## src/rtl/touch_sense_if.sv

```systemverilog
// Bus bundle between the CPU address decoder and the touch_sense core.
interface touch_sense_if;
  logic        cs;
  logic        we;
  logic [7:0]  address;
  logic [31:0] write_data;
  logic [31:0] read_data;
  logic        ready;

  modport master (output cs, we, address, write_data, input read_data, ready);
  modport slave  (input cs, we, address, write_data, output read_data, ready);
endinterface

```

## src/rtl/touch_sense.sv

```systemverilog
// Touch pad core: synchroniser, debounce FSM, latched event, saturating event counter, MMIO regs.
// Optional cycle-stamp of each event behind TOUCH_SENSE_TIMESTAMP_EN.
module touch_sense #(
  parameter logic [15:0] DEBOUNCE_DEFAULT = 16'd1000,
  parameter logic [31:0] CORE_VERSION     = 32'h00000001
) (
  input  logic         clk,
  input  logic         reset,
  input  logic         touch_event,
  touch_sense_if.slave bus
);
  localparam logic [7:0] A_NAME0     = 8'h00;
  localparam logic [7:0] A_NAME1     = 8'h01;
  localparam logic [7:0] A_VERSION   = 8'h02;
  localparam logic [7:0] A_STATUS    = 8'h09;
  localparam logic [7:0] A_DEBOUNCE  = 8'h0a;
  localparam logic [7:0] A_COUNT     = 8'h0b;
  localparam logic [7:0] A_COUNT_CLR = 8'h0c;
  localparam logic [7:0] A_TIMESTAMP = 8'h0d;

  typedef enum logic [1:0] {IDLE, DEBOUNCE_ST, EVENT, WAIT_RELEASE} state_t;

  state_t      state, state_nxt;
  logic [1:0]  sync_pipe;
  logic        sync_touch;
  logic [15:0] dcnt, dcnt_nxt;
  logic [15:0] debounce;
  logic [15:0] count;
  logic        event_flag;
  logic        fire;
  logic        access, wr;
  logic        wr_status, wr_debounce, wr_count_clr;
  logic [31:0] rdata_mux;
  logic        unused_wdata;

  assign unused_wdata = ^bus.write_data[31:16];

  // Two-flop synchroniser; sync_touch lags touch_event by two cycles.
  always_ff @(posedge clk or posedge reset) begin
    if (reset) sync_pipe <= '0;
    else       sync_pipe <= {sync_pipe[0], touch_event};
  end
  assign sync_touch = sync_pipe[1];

  // A new access is any cycle with cs high that is not already being acknowledged.
  assign access       = bus.cs & ~bus.ready;
  assign wr           = access & bus.we;
  assign wr_status    = wr && (bus.address == A_STATUS);
  assign wr_debounce  = wr && (bus.address == A_DEBOUNCE);
  assign wr_count_clr = wr && (bus.address == A_COUNT_CLR);

  always_ff @(posedge clk or posedge reset) begin
    if (reset) begin
      state <= IDLE;
      dcnt  <= '0;
    end else begin
      state <= state_nxt;
      dcnt  <= dcnt_nxt;
    end
  end

  always_comb begin
    state_nxt = state;
    dcnt_nxt  = dcnt;
    fire      = 1'b0;
    case (state)
      IDLE: begin
        dcnt_nxt = '0;
        if (sync_touch) state_nxt = DEBOUNCE_ST;
      end
      DEBOUNCE_ST: begin
        if (!sync_touch) begin
          dcnt_nxt  = '0;
          state_nxt = IDLE;
        // >= rather than == so a DEBOUNCE lowered mid-count fires at once
        end else if (({1'b0, dcnt} + 17'd1) >= {1'b0, debounce}) begin
          fire      = 1'b1;
          dcnt_nxt  = '0;
          state_nxt = EVENT;
        end else begin
          dcnt_nxt = dcnt + 16'd1;
        end
      end
      EVENT: ;
      WAIT_RELEASE: begin
        if (!sync_touch) state_nxt = IDLE;
      end
      default: state_nxt = IDLE;
    endcase
    // Acknowledge loses to an event setting in the same cycle.
    if (wr_status && !fire) begin
      state_nxt = WAIT_RELEASE;
      dcnt_nxt  = '0;
    end
  end

  always_ff @(posedge clk or posedge reset) begin
    if (reset)          event_flag <= 1'b0;
    else if (fire)      event_flag <= 1'b1;
    else if (wr_status) event_flag <= 1'b0;
  end

  always_ff @(posedge clk or posedge reset) begin
    if (reset)                          count <= '0;
    else if (wr_count_clr)              count <= '0;
    else if (fire && count != 16'hffff) count <= count + 16'd1;
  end

  always_ff @(posedge clk or posedge reset) begin
    if (reset)            debounce <= DEBOUNCE_DEFAULT;
    else if (wr_debounce) debounce <= (bus.write_data[15:0] == 16'd0) ? 16'd1 : bus.write_data[15:0];
  end

`ifdef TOUCH_SENSE_TIMESTAMP_EN
  logic [31:0] ts_cnt;
  logic [31:0] timestamp;

  always_ff @(posedge clk or posedge reset) begin
    if (reset) begin
      ts_cnt    <= '0;
      timestamp <= '0;
    end else begin
      ts_cnt <= ts_cnt + 32'd1;
      if (fire) timestamp <= ts_cnt;
    end
  end
`endif

  always_comb begin
    rdata_mux = 32'h0;
    case (bus.address)
      A_NAME0:     rdata_mux = 32'h746b7365;
      A_NAME1:     rdata_mux = 32'h6e736520;
      A_VERSION:   rdata_mux = CORE_VERSION;
      A_STATUS:    rdata_mux = {31'h0, event_flag};
      A_DEBOUNCE:  rdata_mux = {16'h0, debounce};
      A_COUNT:     rdata_mux = {16'h0, count};
`ifdef TOUCH_SENSE_TIMESTAMP_EN
      A_TIMESTAMP: rdata_mux = timestamp;
`else
      A_TIMESTAMP: rdata_mux = 32'h0;
`endif
      default:     rdata_mux = 32'h0;
    endcase
  end

  always_ff @(posedge clk or posedge reset) begin
    if (reset) begin
      bus.ready     <= 1'b0;
      bus.read_data <= '0;
    end else begin
      bus.ready <= access;
      if (access) bus.read_data <= rdata_mux;
    end
  end
endmodule
```

## src/flat_wrapper.sv

```systemverilog
// flat-port wrapper written by rule: the top's interface ports become plain ports
module touch_sense_flat 
#(
  parameter logic [15:0] DEBOUNCE_DEFAULT = 16'd1000,
  parameter logic [31:0] CORE_VERSION     = 32'h00000001
)
  (clk, reset, touch_event, bus_cs, bus_we, bus_address, bus_write_data, bus_read_data, bus_ready);
  touch_sense_if bus_i ();
  input  logic clk;
  input  logic reset;
  input  logic touch_event;
  input wire logic [$bits(bus_i.cs)-1:0] bus_cs;
  input wire logic [$bits(bus_i.we)-1:0] bus_we;
  input wire logic [$bits(bus_i.address)-1:0] bus_address;
  input wire logic [$bits(bus_i.write_data)-1:0] bus_write_data;
  output wire logic [$bits(bus_i.read_data)-1:0] bus_read_data;
  output wire logic [$bits(bus_i.ready)-1:0] bus_ready;
  assign bus_i.cs = bus_cs;
  assign bus_i.we = bus_we;
  assign bus_i.address = bus_address;
  assign bus_i.write_data = bus_write_data;
  assign bus_read_data = bus_i.read_data;
  assign bus_ready = bus_i.ready;
  touch_sense #(.DEBOUNCE_DEFAULT(DEBOUNCE_DEFAULT), .CORE_VERSION(CORE_VERSION)) u_core (.clk(clk), .reset(reset), .touch_event(touch_event), .bus(bus_i));
endmodule
```

## config.mk

```make
export PLATFORM = asap7
export DESIGN_NAME = touch_sense_flat
export DESIGN_NICKNAME = d
export VERILOG_FILES = /design/src/rtl/touch_sense_if.sv /design/src/rtl/touch_sense.sv /design/src/flat_wrapper.sv
export SDC_FILE = /design/constraint.sdc
export NUM_CORES = 1
export LEC_CHECK = 0
export CAP_MARGIN = 20
export CORE_MARGIN = 1
export CORE_UTILIZATION = 64
export CORNER = TC
export DETAILED_ROUTE_END_ITERATION = 8
export DONT_BUFFER_PORTS = 1
export GPL_TIMING_DRIVEN = 0
export PLACE_DENSITY_LB_ADDON = 0.12
export SLEW_MARGIN = 20
export SYNTH_ARGS = -nofsm -noshare
export SYNTH_HDL_FRONTEND = slang
export SYNTH_SLANG_ARGS = --single-unit
export TNS_END_PERCENT = 10
```

## constraint.sdc

```tcl
# times in ps, capacitances in fF
create_clock -name clk -period 590 [get_ports clk]
set_input_delay 88.5 -clock clk [delete_from_list [all_inputs] [get_ports clk]]
set_output_delay 88.5 -clock clk [all_outputs]
set_load 0.5 [all_outputs]
```

## asap7_excerpts/config.mk

```make
# Some lines of asap7/config.mk
# A value set with ?= is a default, which the design's own settings replace.
export DONT_USE_CELLS          = *x1p*_ASAP7* *xp*_ASAP7*
export DONT_USE_CELLS          += SDF* ICG*
export IO_PLACER_H             ?= M4
export IO_PLACER_V             ?= M5
export PLACE_DENSITY ?= 0.60
export MIN_ROUTING_LAYER       ?= M2
export MIN_CLK_ROUTING_LAYER   ?= M4
export MAX_ROUTING_LAYER       ?= M7
```

## asap7_excerpts/tech.lef

```lef
# Some lines of asap7/lef/asap7_tech_1x_201209.lef
LAYER M2
  TYPE ROUTING ;
  DIRECTION HORIZONTAL ;
  WIDTH 0.018 ;
  PITCH 0.045 0.036 ;
END M2
LAYER M3
  TYPE ROUTING ;
  DIRECTION VERTICAL ;
  PITCH 0.036 ;
  WIDTH 0.018 ;
END M3
LAYER M4
  TYPE ROUTING ;
  DIRECTION HORIZONTAL ;
  PITCH 0.048 ;
  WIDTH 0.024 ;
END M4
LAYER M5
  TYPE ROUTING ;
  DIRECTION VERTICAL ;
  PITCH 0.048 ;
  WIDTH 0.024 ;
END M5
LAYER M6
  TYPE ROUTING ;
  DIRECTION HORIZONTAL ;
  PITCH 0.064 ;
  WIDTH 0.032 ;
END M6
LAYER M7
  TYPE ROUTING ;
  DIRECTION VERTICAL ;
  PITCH 0.064 ;
  WIDTH 0.032 ;
  TYPE ROUTING ;
  DIRECTION VERTICAL ;
END M7
# Some lines of asap7/lef/asap7sc7p5t_28_R_1x_220121a.lef
SITE asap7sc7p5t
  CLASS CORE ;
  SIZE 0.054 BY 0.270 ;
END asap7sc7p5t
```

## asap7_excerpts/setRC.tcl

```tcl
# Some lines of asap7/setRC.tcl
# Resistance in kohm and capacitance in fF, per um of wire. Final timing uses extracted values instead.
set_layer_rc -layer M2 -resistance 4.62311E-02 -capacitance 1.84542E-01
set_layer_rc -layer M3 -resistance 3.63251E-02 -capacitance 1.53955E-01
set_layer_rc -layer M4 -resistance 2.03083E-02 -capacitance 1.89434E-01
set_layer_rc -layer M5 -resistance 1.93005E-02 -capacitance 1.71593E-01
set_layer_rc -layer M6 -resistance 1.18619E-02 -capacitance 1.76146E-01
set_layer_rc -layer M7 -resistance 1.25311E-02 -capacitance 1.47030E-01
set_wire_rc -signal -resistance 3.23151E-02 -capacitance 1.73323E-01
set_wire_rc -clock -resistance 5.13971E-02 -capacitance 1.44549E-01
```

## asap7_excerpts/cells.lib

```liberty
/* Excerpt of the cell library that the flow read, with its values unchanged. Cells: for some kinds
   of gate, the type with the most instances after synthesis of run 1. Some cells of the worst setup
   path after layout of run 1 are included. Some of that path's arcs have their delay table, with
   only the index points near the path's slews and loads. The other tables are samples, cut to their
   first index points. All files have the units and conditions of the first. Other cells, attributes
   and tables are omitted. */
/* asap7/lib/NLDM/asap7sc7p5t_AO_RVT_TT_nldm_211120.lib.gz */
library (asap7sc7p5t_AO_RVT_TT_nldm_211120) {
  delay_model : table_lookup;
  capacitive_load_unit (1,ff);
  leakage_power_unit : "1pW";
  time_unit : "1ps";
  voltage_unit : "1V";
  input_threshold_pct_fall : 50;
  input_threshold_pct_rise : 50;
  nom_temperature : 25;
  nom_voltage : 0.7;
  output_threshold_pct_fall : 50;
  output_threshold_pct_rise : 50;
  slew_lower_threshold_pct_fall : 10;
  slew_lower_threshold_pct_rise : 10;
  slew_upper_threshold_pct_fall : 90;
  slew_upper_threshold_pct_rise : 90;
  operating_conditions (PVT_0P7V_25C) {
    process : 1;
    temperature : 25;
    voltage : 0.7;
  }
  lu_table_template (delay_template_7x7_x1) {
    variable_1 : input_net_transition;
    variable_2 : total_output_net_capacitance;
  }
  cell (AO21x1_ASAP7_75t_R) {
    area : 0.08748;
    leakage_power () {
      value : 121.333;
    }
    pin (Y) {
      direction : output;
      function : "(A1 * A2) + (B)";
      timing () {
        related_pin : "A2";
        timing_sense : positive_unate;
        timing_type : combinational;
        cell_rise (delay_template_7x7_x1) {
          index_1 ("10, 20, 40");
          index_2 ("0.72, 1.44, 2.88");
          values ( \
            "18.3292, 21.6238, 27.6304", \
            "21.2231, 24.5057, 30.5382", \
            "25.2341, 28.6033, 34.7902" \
          );
        }
      }
    }
    pin (A1) {
      direction : input;
      capacitance : 0.556025;
    }
    pin (A2) {
      direction : input;
      capacitance : 0.57002;
    }
    pin (B) {
      direction : input;
      capacitance : 0.570737;
    }
  }
}
/* asap7/lib/NLDM/asap7sc7p5t_INVBUF_RVT_TT_nldm_220122.lib.gz */
library (asap7sc7p5t_INVBUF_RVT_TT_nldm_211120) {
  lu_table_template (delay_template_7x7_x1) {
    variable_1 : input_net_transition;
    variable_2 : total_output_net_capacitance;
  }
  cell (BUFx6f_ASAP7_75t_R) {
    area : 0.1458;
    pin (Y) {
      direction : output;
      function : "A";
      timing () {
        related_pin : "A";
        timing_sense : positive_unate;
        timing_type : combinational;
        cell_fall (delay_template_7x7_x1) {
          index_1 ("20, 40, 80");
          index_2 ("5.76, 11.52, 23.04");
          values ( \
            "23.4789, 27.2467, 33.9522", \
            "29.6023, 33.501, 40.2615", \
            "38.1133, 42.1747, 49.1103" \
          );
        }
      }
    }
    pin (A) {
      direction : input;
      capacitance : 1.20287;
    }
  }
  cell (INVx1_ASAP7_75t_R) {
    area : 0.04374;
    leakage_power () {
      value : 51.1588;
    }
    pin (Y) {
      direction : output;
      function : "!A";
    }
    pin (A) {
      direction : input;
      capacitance : 0.619928;
    }
  }
}
/* asap7/lib/NLDM/asap7sc7p5t_OA_RVT_TT_nldm_211120.lib.gz */
library (asap7sc7p5t_OA_RVT_TT_nldm_211120) {
  lu_table_template (delay_template_7x7_x1) {
    variable_1 : input_net_transition;
    variable_2 : total_output_net_capacitance;
  }
  cell (OA21x2_ASAP7_75t_R) {
    area : 0.10206;
    leakage_power () {
      value : 177.822;
    }
    pin (Y) {
      direction : output;
      function : "(A1 * B) + (A2 * B)";
      timing () {
        related_pin : "A2";
        timing_sense : positive_unate;
        timing_type : combinational;
        cell_rise (delay_template_7x7_x1) {
          index_1 ("40, 80, 160");
          index_2 ("1.44, 2.88");
          values ( \
            "30.4579, 34.2161", \
            "37.5219, 41.3087", \
            "46.9983, 50.9958" \
          );
        }
      }
    }
    pin (A1) {
      direction : input;
      capacitance : 0.554684;
    }
    pin (A2) {
      direction : input;
      capacitance : 0.584891;
    }
    pin (B) {
      direction : input;
      capacitance : 0.572654;
    }
  }
}
/* asap7/lib/NLDM/asap7sc7p5t_SEQ_RVT_TT_nldm_220123.lib */
library (asap7sc7p5t_SEQ_RVT_TT_nldm_220123) {
  lu_table_template (delay_template_7x7) {
    variable_1 : input_net_transition;
    variable_2 : total_output_net_capacitance;
  }
  power_lut_template (passive_power_template_7x1) {
    variable_1 : input_transition_time;
  }
  cell (DFFASRHQNx1_ASAP7_75t_R) {
    area : 0.37908;
    leakage_power () {
      value : 288.555;
    }
    pin (QN) {
      direction : output;
      function : "IQN";
      timing () {
        related_pin : "CLK";
        timing_sense : non_unate;
        timing_type : rising_edge;
        cell_fall (delay_template_7x7) {
          index_1 ("20, 40");
          index_2 ("2.88, 5.76");
          values ( \
            "72.3062, 85.7377", \
            "77.9739, 91.4094" \
          );
        }
      }
    }
    pin (CLK) {
      direction : input;
      capacitance : 0.462899;
      internal_power () {
        when : "(!D * !RESETN * !SETN * !QN)";
        rise_power (passive_power_template_7x1) {
          index_1 ("5, 10");
          values ( \
            "0.267014, 0.264108" \
          );
        }
      }
    }
    pin (D) {
      direction : input;
      capacitance : 0.561679;
    }
    pin (RESETN) {
      direction : input;
      capacitance : 0.73979;
    }
    pin (SETN) {
      direction : input;
      capacitance : 1.07945;
    }
    ff (IQN,IQNN) {
      clear : "!SETN";
      clocked_on : "CLK";
      next_state : "!D";
      preset : "!RESETN";
    }
  }
}
/* asap7/lib/NLDM/asap7sc7p5t_SIMPLE_RVT_TT_nldm_211120.lib.gz */
library (asap7sc7p5t_SIMPLE_RVT_TT_nldm_211120) {
  lu_table_template (delay_template_7x7_x1) {
    variable_1 : input_net_transition;
    variable_2 : total_output_net_capacitance;
  }
  cell (NAND2x1_ASAP7_75t_R) {
    area : 0.08748;
    leakage_power () {
      value : 91.2355;
    }
    pin (Y) {
      direction : output;
      function : "(!A) + (!B)";
    }
    pin (A) {
      direction : input;
      capacitance : 0.990183;
    }
    pin (B) {
      direction : input;
      capacitance : 0.990331;
    }
  }
  cell (OR3x2_ASAP7_75t_R) {
    area : 0.10206;
    pin (Y) {
      direction : output;
      function : "(A) + (B) + (C)";
      timing () {
        related_pin : "A";
        timing_sense : positive_unate;
        timing_type : combinational;
        cell_fall (delay_template_7x7_x1) {
          index_1 ("10, 20, 40");
          index_2 ("2.88, 5.76");
          values ( \
            "37.9103, 44.5326", \
            "40.5017, 47.1283", \
            "46.6006, 53.2146" \
          );
        }
      }
    }
    pin (A) {
      direction : input;
      capacitance : 0.59146;
    }
    pin (B) {
      direction : input;
      capacitance : 0.551112;
    }
    pin (C) {
      direction : input;
      capacitance : 0.58047;
    }
  }
}
```

### Yosys cells after proc, flatten, opt, wreduce, memory -nomap -nowiden

Cells that the tools add are included.

| cells by class | value |
|---|---|
| mux-type cells | 19 |
| $mul | 0 |
| shift operators | 0 |
| equal/unequal tests | 12 |
| order comparisons | 1 |
| reduce and logical (&&, ||, !) cells | 14 |
| divide/modulo/power cells | 0 |
| add/subtract/negate cells | 3 |
| bitwise logic cells | 3 |

Operator list:

| kind | number |
|---|---|
| case mux 31 bit (6 select lines) | 1 |
| 2-to-1 mux 16 bit | 6 |
| adder 16 x 1 -> 16 bit (second input constant) | 2 |
| == test 8 x 4 -> 1 bit (second input constant) | 4 |
| case mux 16 bit (2 select lines) | 1 |
| adder 16 x 1 -> 17 bit (second input constant) | 1 |
| >= comparator 17 x 16 -> 1 bit | 1 |
| logical NOT 16 bit | 1 |
| inequality test 16 bit (second input constant) | 1 |
| 2-to-1 mux 2 bit | 5 |
| == test 8 x 1 -> 1 bit (second input constant) | 1 |
| == test 8 x 2 -> 1 bit (second input constant) | 1 |
| logical NOT 8 bit | 1 |
| case mux 2 bit (3 select lines) | 1 |
| logical AND 1 bit | 5 |
| 2-to-1 mux 1 bit | 5 |
| inequality test 4 bit (second input constant) | 1 |
| AND reduction 4 bit | 1 |
| nonzero test 2 bit | 2 |
| nonzero test 4 bit | 1 |
| inequality test 3 x 1 -> 1 bit (second input constant) | 1 |
| inequality test 3 bit (second input constant) | 1 |
| nonzero test 3 bit | 1 |
| bitwise AND 1 bit | 2 |
| 5 further kinds | 5 |

| word-level totals | value |
|---|---|
| bits of input ports | 45 |
| output and inout bits | 33 |
| ROM bits | 0 |
| memories | 0 |
| latch bits | 0 |
| flip-flop bits (word level) | 86 |
| memory bits (writable) | 0 |

### Longest topological paths before layout

Gate-level depths: netlist of run 1.

| logic depth | value |
|---|---|
| depth after elaboration | 9 |
| depth in mapped cells | 13 |
| mapped depth without buffers | 10 |

### Worst setup path after synthesis of run 1

No wires, ideal clock.

| timing path | value |
|---|---|
| kind | reg-to-reg |
| start point | register u_core.dcnt[3] |
| end point | register u_core.count[9] |
| arrival time | 449.6 ps |
| buffers on the path | 3 |
| clock period less this slack | 469.5 ps |
| library setup time | 19.9 ps |
| slack | 120.5 ps |
| stages on the path, launching flop included | 14 |
| cell sequence | DFFASRHQNx1 -> BUFx6f -> OR4x2 -> BUFx6f -> OR3x2 -> OR2x2 -> AO32x1 -> OR3x1 -> OR4x1 -> AOI21x1 -> OA21x2 -> BUFx6f -> AO21x1 -> AND3x2 |

| on the way | value |
|---|---|
| cells in the longest elaborated chain, start to end | 7 |

RTL lines:

| element | line | text |
|---|---|---|
| start: declaration | touch_sense.sv:26 | `logic [15:0] dcnt, dcnt_nxt;` |
| start signal: assignment | touch_sense.sv:58 | `dcnt <= dcnt_nxt;` |
| adder 16 x 1 -> 17 bit | touch_sense.sv:76 | `end else if (({1'b0, dcnt} + 17'd1) >= {1'b0, debounce}) begin` |
| >= comparator 17 x 16 -> 1 bit | touch_sense.sv:76 |  |
| 2-to-1 mux 1 bit | touch_sense.sv:76 |  |
| 2-to-1 mux 1 bit | touch_sense.sv:72 | `if (!sync_touch) begin` |
| 2-to-1 mux 1 bit | touch_sense.sv:66 | `case (state)` |
| logical AND 1 bit | touch_sense.sv:106 | `else if (fire && count != 16'hffff) count <= count + 16'd1;` |
| nonzero test 2 bit (no line) | - |  |
| end signal: assignment | touch_sense.sv:106 |  |
| end: declaration | touch_sense.sv:28 | `logic [15:0] count;` |

Every way passes these cells.
A chain may end at the register's enable or synchronous reset.

### Final worst setup path of run 1

| timing path | value |
|---|---|
| start point | register u_core.dcnt[1] |
| end point | register u_core.count[11] |

The elaborated chain is that of the path after synthesis.

### Use of the excerpt's cells after synthesis of run 1

Cells by type:

| cell | number | area (um^2) |
|---|---|---|
| DFFASRHQNx1 | 73 | 27.673 |
| INVx1 | 72 | 3.149 |
| OA21x2 | 39 | 3.980 |
| AO21x1 | 33 | 2.887 |
| NAND2x1 | 30 | 2.624 |
| BUFx6f | 6 | 0.875 |
| OR3x2 | 2 | 0.204 |
| types not in the excerpt (44) | 254 | 28.314 |
| total | 509 | 69.707 |

### Slew, load and delay along the final worst setup path of run 1

Loads are pin plus wire capacitance. Wire resistance can move a delay away from a plain table lookup.

| launch | value |
|---|---|
| kind | reg-to-reg |
| launch clock arrival | 65.8 ps |

Arc by arc:

| cell | timing arc | transitions | wire delay to the input (ps) | input slew (ps) | fanout | output load (fF) | arc delay (ps) |
|---|---|---|---|---|---|---|---|
| DFFASRHQNx1 | CLK->QN | rise->fall | 0.0 | 35.9 | 8 | 5.64 | 89.2 |
| OR4x2 | B->Y | fall->fall | 0.9 | 57.7 | 3 | 3.12 | 60.0 |
| BUFx6f | A->Y | fall->fall | 0.3 | 24.2 | 10 | 11.75 | 27.8 |
| OR3x2 | A->Y | fall->fall | 2.1 | 20.4 | 5 | 4.71 | 44.4 |
| OR2x2 | A->Y | fall->fall | 0.5 | 27.5 | 1 | 0.45 | 26.6 |
| AO32x1 | B2->Y | fall->fall | 0.0 | 8.1 | 2 | 1.40 | 32.8 |
| OR3x1 | A->Y | fall->fall | 0.1 | 16.4 | 2 | 1.74 | 33.4 |
| OR4x1 | A->Y | fall->fall | 0.2 | 19.2 | 2 | 2.29 | 42.4 |
| AOI21x1 | A2->Y | fall->rise | 0.5 | 25.7 | 6 | 5.80 | 35.2 |
| OA21x2 | A2->Y | rise->rise | 1.0 | 58.8 | 1 | 1.30 | 33.4 |
| BUFx6f | A->Y | rise->rise | 0.1 | 12.7 | 9 | 8.97 | 21.7 |
| AO21x1 | A2->Y | rise->rise | 1.1 | 18.5 | 1 | 0.73 | 20.8 |
| OA211x2 | B->Y | rise->rise | 0.1 | 11.1 | 1 | 1.03 | 27.2 |

| end of the path | value |
|---|---|
| arrival time | 567.7 ps |
| required time | 638.0 ps |
| slack | 70.2 ps |

==> results.md, run 1 <==
* Hold WC Path Type: input pin to async pin
* CP max FO at 10
* CP required at ~640 ps
* Setup TNS at 0 ps
* Register-to-Register Path Depth at 12
* Cells after synthesis at 509
* Post-route ant nets at 0
* Worst VDD drop at 0.00129 V
* Sw power at 78.7 µW
* Layout Skew at 6.21 ps
* RSZ-0062 raised after global routing: no
* Largest net degree at the start of global routing at 35
* Area share of fa/ha/maj cells after synthesis at 0.00376
* Sink Count at 73
* CTS Buffer Depth at 2
* Avg WL per Cell at 2.13 µm
* Most common cell in the netlist: DFFASRHQNx1
* Xor/xnor share of the synthesized area at 0.0349
* Sequential cell fraction of total power at 0.441
* Simple-gate share of the synthesized area at 0.220
* Non-filler instance count after layout at 678
* Initial Utilization at 0.655
* # nets final at between 600 and 700
* Setup slack at placement at between 80 and 90 ps
* Total CTS buffers at 9
* Pre-antenna DRT Iters at 4
* DRC errors left at 0
* Leak pwr at 61.5 nW
* H-tree levels at 3
* Arr. time, crit path at 568 ps
* CP Capture Type: flop
* Register bit total from synthesis at 73
* Largest family of logic cells by synthesized area: compound AO/OA/AOI/OAI gates
* Clock share of power at 0.378
* Ys flop type: DFFASRHQNx1
* Die W at roughly 12 µm
* Final WS setup at around 70 ps
* Least-Margin Pin Slew at 83.0 ps
* Final period utilization at 0.881
* Internal power at around 160 µW
* RR Startpoint: u_core.dcnt[1]
* Worst rel slew slack at 0.741
* Register area share after synthesis at 0.397
* Worst Path Class, Setup: flop to flop
* Compound-cell area share of the yosys netlist at 0.250
* PortBufs at 0
* Cts repair resizes at 0
* Fraction of registers with async set/reset at 1.00
* Combinational share of power at 0.181
* CORE AREA at 106 µm²
* Worst setup SP type: flop
* CTS tree: built
* Gr ovfl total at 0
* Top-area cell type share of the netlist area at 0.397
* First-pass GRT wire length at 2300 µm
* GRT Total Usage at 0.118
* DRT iter0 DRCs at around 170
* Area grow syn2layout at 11.1%
* Routed via count at 5076
* Slew Limit Fails at 0
* Largest cells by area after synthesis: DFFASRHQNx1 40%, OA21x2 5.7%, INVx1 4.5%
* Fmax at 1920 MHz
* Max Cap Viol at 0
* GPL Wtd Cong at 0.600
* Net switching share of the total power at 0.331
* Clk slew on worst S/H paths at 36 ps
* Min cycle time layout at 520 ps
* Ports at 78
* Netlist cell types at 51
* Vias in the first global route at 4576
* Post-CTS Setup Inserts at 0
* FF-to-FF End: u_core.count[11]
* Drt total wl at 1440 µm
* Worst skew pair latency at roughly 66 ps
* FP Rows at 38
* Final setup violation count at 0
* Post-DP HPWL at 1140 µm
* Drt via density at between 7 and 8
* R2r setup slk at 70 ps
* Pwr dens at 3070 nW/µm²
* Post-synth top cells: 73 x DFFASRHQNx1, 72 x INVx1, 39 x OA21x2
* Final hold vios at 0
* Root Driver: BUFx2
* Die Area at 155 µm²
* Synth warn at 1
* Mapped Avg Cell Area at 0.137 µm²
* Status: complete, no violations
* Placed cell count at 662
* # diodes at 0
* Yosys top cell by area: DFFASRHQNx1
* Die height at 12.4 µm
* Post-Syn Area at 69.7 µm²
* Share of layout cells above drive strength 1 at 0.306
* Power Total at about 240 µW
-- worst max-delay path, cell delays in order, from the launching register on --
cell         delay, ps
DFFASRHQNx1         89
OR4x2               60
BUFx6f              28
OR3x2               44
OR2x2               27
AO32x1              33
OR3x1               33
OR4x1               42
AOI21x1             35
OA21x2              33
BUFx6f              22
AO21x1              21
OA211x2             27
-- timing repair --
item                                   CTS  global route
endpoints found under the hold margin    1             0
hold buffers                             1             0
setup endpoints to repair                0             0
-- routing by layer --
metal / GRT usage / wire (µm) / up-vias
M7: 0 / 0 / -
M6: 0 / 0 / 0
M5: 0.0414 / 67 / 0
M4: 0.0345 / 211 / 59
M3: 0.226 / 671 / 391
M2: 0.280 / 491 / 2761
M1: - / - / 1865
-- power by group through the flow --
stage | sequential [mW] | combinational [mW] | clock (mW)
after floorplan | 0.108 | 0.0367 | 0
after global placement | 0.108 | 0.0406 | 0
after detailed placement | 0.108 | 0.0427 | 0
after CTS | 0.105 | 0.0429 | 0.0894
after global routing | 0.105 | 0.0455 | 0.0940
final | 0.105 | 0.0430 | 0.0899
-- worst max-delay path by stage --
stage / end / cells past startpoint / slack (ps) / startpoint
floorplan: u_core.count[9] / 13 / 121 / u_core.dcnt[3]
global placement: u_core.count[8] / 12 / 89 / u_core.dcnt[1]
detailed placement: u_core.count[11] / 12 / 83 / u_core.dcnt[1]
CTS: u_core.count[8] / 12 / 76 / u_core.dcnt[1]
global route: u_core.count[8] / 12 / 58 / u_core.dcnt[1]
finish: u_core.count[11] / 12 / 70 / u_core.dcnt[1]
-- cells in the final DEF, fill, tap and decap left out, types with 5 or more instances in the layout --
cell type and n:
AND2x2 19, AND3x1 19, AO21x1 33, AO32x1 14, AOI21x1 9, BUFx2 36
BUFx6f 6, DFFASRHQNx1 73, INVx1 71, NAND2x1 30, NOR2x1 13, OA211x2 17
OA21x2 39, OA22x2 5, OAI21x1 16, OR2x2 13, OR3x1 18, OR4x1 14
OR5x1 8, TIEHIx1 73, XNOR2x2 12
-- cell type report --
cell class              instances  area [µm²]
plain buffers                  35        3.35
well taps                      76        2.22
fillers                       538        29.0
clock inverters                 1      0.0875
tie cells                      77        3.37
multi-input cells             327        35.4
inverters                      72        3.18
flip-flops and latches         73        27.7
repair buffers                  3       0.714
clock buffers                  14        1.39
-- cells by family after synthesis --
logic type | after synthesis
adders and majority gates | 2
xor gates and xnor gates | 15
and+or+nand+nor | 156
DFF | 73
buffers and inverters | 107
AOI/OAI and AO/OA | 154
other | 2
-- registers in the layout (all words and copies together) (netlist names) --
name and count:
u_core.state 2, u_core.bus.ready 1, u_core.dcnt 16, u_core.debounce 16
u_core.sync_pipe 2, u_core.count 16, u_core.bus.read_data 19, u_core.event_flag 1
-- through the flow --
step	cell area, µm²	hold slack [ps]	util
after global routing	77.4	0.851	0.728
after CTS	77.4	5.47	0.728
after global placement	75.2	48.9	0.707
after floorplan	73.0	46.6	-
final	77.4	5.12	0.728
after detailed placement	75.9	49.2	0.713
No activity file was read; power rests on OpenSTA's default activity.
==> run 2: changes to the inputs <==
- CORE_UTILIZATION: 64 -> 38
- CTS_CLUSTER_SIZE: unset -> 40
==> run 2 against run 1 <==
Global-route usage shrank 3.7 points. First-iteration DRC count decreased by 33%. Wire length increased by 11%. Register-to-register slack gained 5 ps. Setup slack better by 4.7 ps. Cell count rose by 3.2%. Worst hold slack gained 0.84 ps. Die area rose by 56%. Sequential cell count stayed put. Critical path depth unchanged. Fmax is 0.91% higher. Critical endpoint is now u_core.count[1]. Largest power group unchanged. Highest routed layer unchanged.
==> results.md, run 2 (same netlist as run 1, synthesis figures left out) <==
* Post-DP HPWL at 1260 µm (+10%)
* Gr ovfl total at 0 (unchanged)
* Ports at 78 (unchanged)
* Largest net degree at the start of global routing at 35 (unchanged)
* # nets final at 642 (-0.16%)
* Hold WC Path Type: input pin to flop
* FP Rows at 49 (+29%)
* Worst skew pair latency at 65 ps (-2 ps)
* Area of the multi-input gates at 35.4 µm² (unchanged)
* Vias in the first global route at 4573 (-0.066%)
* CTS tree: built
* Fin util at 0.438 (-0.290)
* Worst setup SP type: flop
* Non-filler instance count after layout at 700 (+3.2%)
* Final hold slack at 5.96 ps (+0.839 ps)
* Drt total wl at 1600 µm (+11%)
* RSZ-0062 raised after global routing: no
* Setup crit start: u_core.dcnt[1]
* Routed via count at 5067 (-0.18%)
* Final hold vios at 0 (unchanged)
* Sink Count at 73 (unchanged)
* CORE AREA at 179 µm² (+68%)
* Worst rel slew slack at 0.720 (-0.0205)
* # fillers at 952 (+77%)
* Final setup violation count at 0 (unchanged)
* Drt via density at 7.24 (-3.3%)
* Max Cap Viol at 0 (unchanged)
* Final period utilization at 0.873 (-0.00791)
* Setup slack at placement at 83.0 ps (-0.504 ps)
* Clk slew on worst S/H paths at 24 ps (-12 ps)
* GPL Wtd Cong at 0.568 (-5.2%)
* Avg WL per Cell at 2.28 µm (+7.5%)
* Post-CTS Setup Inserts at 0 (unchanged)
* First-pass GRT wire length at 2450 µm (+6.8%)
* Top reg by flops: u_core.bus.read_data
* Final WS setup at 74.9 ps (+4.67 ps)
* RR Startpoint: u_core.dcnt[1]
* Placed cell count at 684 (+3.3%)
* R2r setup slk at 75 ps (+5 ps)
* Die height at 15.5 µm (+25%)
* Initial Utilization at 0.390 (-0.265)
* DRT iter0 DRCs at 114 (-33%)
* DRC errors left at 0 (unchanged)
* Pre-antenna DRT Iters at 2 (-2)
* Die Area at 242 µm² (+56%)
* Arr. time, crit path at 562 ps (-5 ps)
* H-tree levels at 3 (unchanged)
* Commonest cells after routing, fill and taps aside: 73 x DFFASRHQNx1, 73 x TIEHIx1, 71 x INVx1
* Cts repair resizes at 0 (unchanged)
* Least-Margin Pin Slew at 89.5 ps (+6.55 ps)
* Pwr dens at 3180 nW/µm² (+3.5%)
* GRT Total Usage at 0.0808 (-0.0368)
* PortBufs at 0 (unchanged)
* Worst Path Class, Setup: flop to flop
* Root Driver: BUFx4
* Post-route ant nets at 0 (unchanged)
* CP required at 637 ps (about the same)
* # diodes at 0 (unchanged)
* Register area at 27.7 µm² (unchanged)
* CP Capture Type: flop
* Max FFs per register at 19 (unchanged)
* Fmax at 1940 MHz (+0.91%)
* CTS Buffer Depth at 2 (unchanged)
* CP max FO at 10 (unchanged)
* Leak pwr at 61.8 nW (+0.51%)
* Setup TNS at 0 ps (unchanged)
* Die W at 15.5 µm (+25%)
* Min cycle time layout at 515 ps (-4.67 ps)
* Status: complete, no violations
* Worst VDD drop at 0.000882 V (-31%)
* Slew Limit Fails at 0 (unchanged)
* Layout Skew at 5.01 ps (-1.20 ps)
* Total CTS buffers at 9 (unchanged)
* Area grow syn2layout at 12.2%
* Hold_sp: touch_event
* Hold buffers post-CTS at 0 (-1)
* Share of layout cells above drive strength 1 at 0.306 (unchanged)
[run 2: where the power goes]
group	internal, mW	leakage [nW]	switching (mW)
Combinational	0.0185	48.1	0.0246
Sequential	0.102	11.6	0.00351
Clock	0.0462	2.09	0.0541
[run 2: per-stage QoR]
step,total power [mW],area [µm²]
finish,0.249,78.2
global route,0.259,78.2
CTS,0.251,78.2
detailed placement,0.152,76.5
global placement,0.150,75.8
floorplan,0.145,73.0
[run 2: routing by layer]
metal	GRT usage	vias to the layer above	wire length (µm)
M1	-	1865	-
M2	0.203	2903	689
M3	0.146	243	725
M4	0.0202	56	120
M5	0.0291	0	63
M6	0	0	0
M7	0	-	0
[run 2: path summary, 6_finish.rpt]
path / to / depth (start not counted)
max reg2reg: u_core.count[1] / 12
min in group asynchronous: u_core.debounce[1] / 1
max: u_core.count[1] / 12
min reg2reg: u_core.sync_pipe[1] / 1
max in group asynchronous: u_core.debounce[9] / 3
min: u_core.sync_pipe[0] / 0
[run 2: worst max-delay path, stage by stage (launching register included)]
cell and delay [ps]:
DFFASRHQNx1 85, OR4x2 60, BUFx6f 28, OR3x2 44, OR2x2 26, AO32x1 33
OR3x1 33, OR4x1 43, AOI21x1 37, OA21x2 34, BUFx6f 21, AO21x1 21
AND3x2 28
[run 2: final cells by class]
type,count,share of cell area
Multi-Input combinational cell,327,0.453
Sequential cell,73,0.354
Tie cell,77,0.0430
Buffer,35,0.0429
Inverter,72,0.0406
Tap cell,98,0.0365
Clock buffer,13,0.0184
Timing Repair Buffer,2,0.00820
Clock inverter,3,0.00354
==> run 3: changes to the inputs <==
- clock period: 590 -> 490 ps (I/O delays scaled with it)
==> run 3 against run 2 <==
Sequential power up 21%. The run now ends with setup timing unresolved. Combinational power up 24%. Critical path depth unchanged. Highest routed layer unchanged. Critical path type unchanged. Fmax up 4.9%. Largest power group unchanged. Die area unchanged. Non-clock buffer count up 28. Clock skew about the same. Cell count up 4.0%. Worst hold slack better by 1.8 ps. Sequential cell count unchanged. Count of clock-buffer cells in the layout unchanged. Setup slack worse by 76 ps.
==> results.md, run 3 (same netlist as run 1, synthesis figures left out) <==
* Final cell area excluding filler cells at 81.2 µm² (+3.7%)
* Avg WL per Cell at 2.23 µm (-2.2%)
* Root Driver: BUFx4
* Layout Skew at 5.04 ps (+0.0289 ps)
* Top cell by count, worst path: OR4x1
* Status: finished, violations left
* Post-route ant nets at 0 (unchanged)
* Final setup violation count at 1 (+1)
* Drt total wl at 1630 µm (+1.8%)
* Kind of cell adding the most delay to the critical path: simple AND/OR/NAND/NOR gates
* Gr ovfl total at 0 (unchanged)
* Drt via density at 7.10 (-1.9%)
* FP Rows at 49 (unchanged)
* Worst VDD drop at 0.00107 V (+21%)
* R2r setup slk at -1 ps (-76 ps)
* Share of layout cells above drive strength 1 at 0.338 (+0.0324)
* Placed cell area at 76.5 µm² (unchanged)
* Final WS setup at -1.22 ps (-76.1 ps)
* Final period utilization at 1.00 (+0.129)
* Worst setup SP type: flop
* Worst Path Class, Setup: flop to flop
* Top reg by flops: u_core.bus.read_data
* Die W at 15.5 µm (unchanged)
* Worst skew pair latency at 65 ps (about the same)
* Critical path's slowest cell: DFFASRHQNx1
* H-tree levels at 3 (unchanged)
* GRT Total Usage at 0.0812 (+0.000343)
* Vias in the first global route at 4595 (+0.48%)
* Clk slew on worst S/H paths at 24 ps (about the same)
* Sink Count at 73 (unchanged)
* Max Cap Viol at 0 (unchanged)
* Pre-antenna DRT Iters at 4 (+2)
* Hold WC Path Type: input pin to flop
* Die height at 15.5 µm (unchanged)
* Worst Path Buf+Inv at 3 (+1)
* Slew Limit Fails at 0 (unchanged)
* DRT iter0 DRCs at 100 (-12%)
* Post-DP HPWL at 1260 µm (unchanged)
* Min cycle time layout at 491 ps (-23.9 ps)
* CP Capture Type: flop
* Least-Margin Pin Slew at 87.0 ps (-2.54 ps)
* Fin util at 0.454 (+0.0163)
* Leak pwr at 68.3 nW (+10%)
* Fmax at 2040 MHz (+4.9%)
* CP cell instances: OR5x1 -> OR4x1 -> OR4x1 -> OR3x1 -> OR4x1 -> AND2x2 -> OA21x2 -> BUFx6f -> BUFx12f -> BUFx3 -> NAND2x1 -> AND3x2
* Max FFs per register at 19 (unchanged)
* CTS tree: built
* Setup slack at placement at -17.0 ps (-100 ps)
* Commonest cells after routing, fill and taps aside: 73 x DFFASRHQNx1, 73 x TIEHIx1, 71 x INVx1
* PortBufs at 0 (unchanged)
* Max incr delay on CP at 74 ps (-11 ps)
* Initial Utilization at 0.390 (unchanged)
* CTS Buffer Depth at 2 (unchanged)
* DRC errors left at 0 (unchanged)
* RSZ-0062 raised after global routing: yes
* Worst rel slew slack at 0.728 (+0.00795)
* Ports at 78 (unchanged)
* Pwr dens at 3700 nW/µm² (+17%)
* Failing checks: setup timing
* Die Area at 242 µm² (unchanged)
* Final hold slack at 7.80 ps (+1.84 ps)
* CORE AREA at 179 µm² (unchanged)
* Total CTS buffers at 9 (unchanged)
* # diodes at 0 (unchanged)
* Largest net degree at the start of global routing at 35 (unchanged)
* # nets final at 670 (+4.4%)
* Placed cell count at 684 (unchanged)
* GPL Wtd Cong at 0.568 (unchanged)
* Final hold vios at 0 (unchanged)
* CP required at 537 ps (-100 ps)
* Non-filler instance count after layout at 728 (+4.0%)
* First-pass GRT wire length at 2460 µm (+0.45%)
* Arr. time, crit path at 538 ps (-24 ps)
* Area grow syn2layout at 16.4%
* Routed via count at 5168 (+2.0%)
* CP max FO at 6 (-4)
run 3: changes by cell type in the layout (fill, tap and decap cells not counted), sizes merged:
| cell | before | now |
|---|---|---|
| BUF | 50 | 78 |
run 3: power by group:
group | total [mW] | internal [mW] | switching, mW
clock | 0.121 | 0.0556 | 0.0650
sequential | 0.127 | 0.122 | 0.00411
combinational | 0.0533 | 0.0233 | 0.0300
total | 0.300 | 0.201 | 0.0991
run 3: final cells by class:
type	count	area, µm²
Sequential cell	73	27.7
Timing Repair Buffer	30	3.30
Multi-Input combinational cell	327	35.7
Buffer	35	3.35
Clock inverter	3	0.277
Inverter	72	3.18
Clock buffer	13	1.44
Fill cell	970	97.5
Tie cell	77	3.37
Tap cell	98	2.86
run 3: per-layer routing:
metal | global-route usage | vias up | wire [µm]
M1 | - | 1918 | -
M2 | 0.204 | 2956 | 710
M3 | 0.146 | 239 | 735
M4 | 0.0200 | 55 | 119
M5 | 0.0291 | 0 | 62
M6 | 0 | 0 | 0
M7 | 0 | - | 0
run 3: final timing paths:
kind | start | to | depth (start not counted)
setup / recovery | u_core.count[3] | u_core.count[1] | 12
hold / removal | touch_event | u_core.sync_pipe[0] | 1
setup reg to reg | u_core.count[3] | u_core.count[1] | 12
hold reg to reg | u_core.sync_pipe[0] | u_core.sync_pipe[1] | 1
max in group asynchronous | reset | u_core.debounce[9] | 4
min in group asynchronous | reset | u_core.debounce[1] | 2
run 3: through the flow:
stage | total power, mW | setup TNS [ps]
after floorplan | 0.174 | 0
after global placement | 0.180 | -140
after detailed placement | 0.182 | -165
after CTS | 0.303 | -65.7
after global routing | 0.313 | -61.5
final | 0.300 | -1.22
run 3: repair_timing:
action | in CTS | in global routing
hold buffers | 2 | 0
setup endpoints to repair | 22 | 28
endpoints found under the hold margin | 15 | 0
pin swaps | 21 | 14
gates resized for setup | 0 | 5
setup buffers | 3 | 23
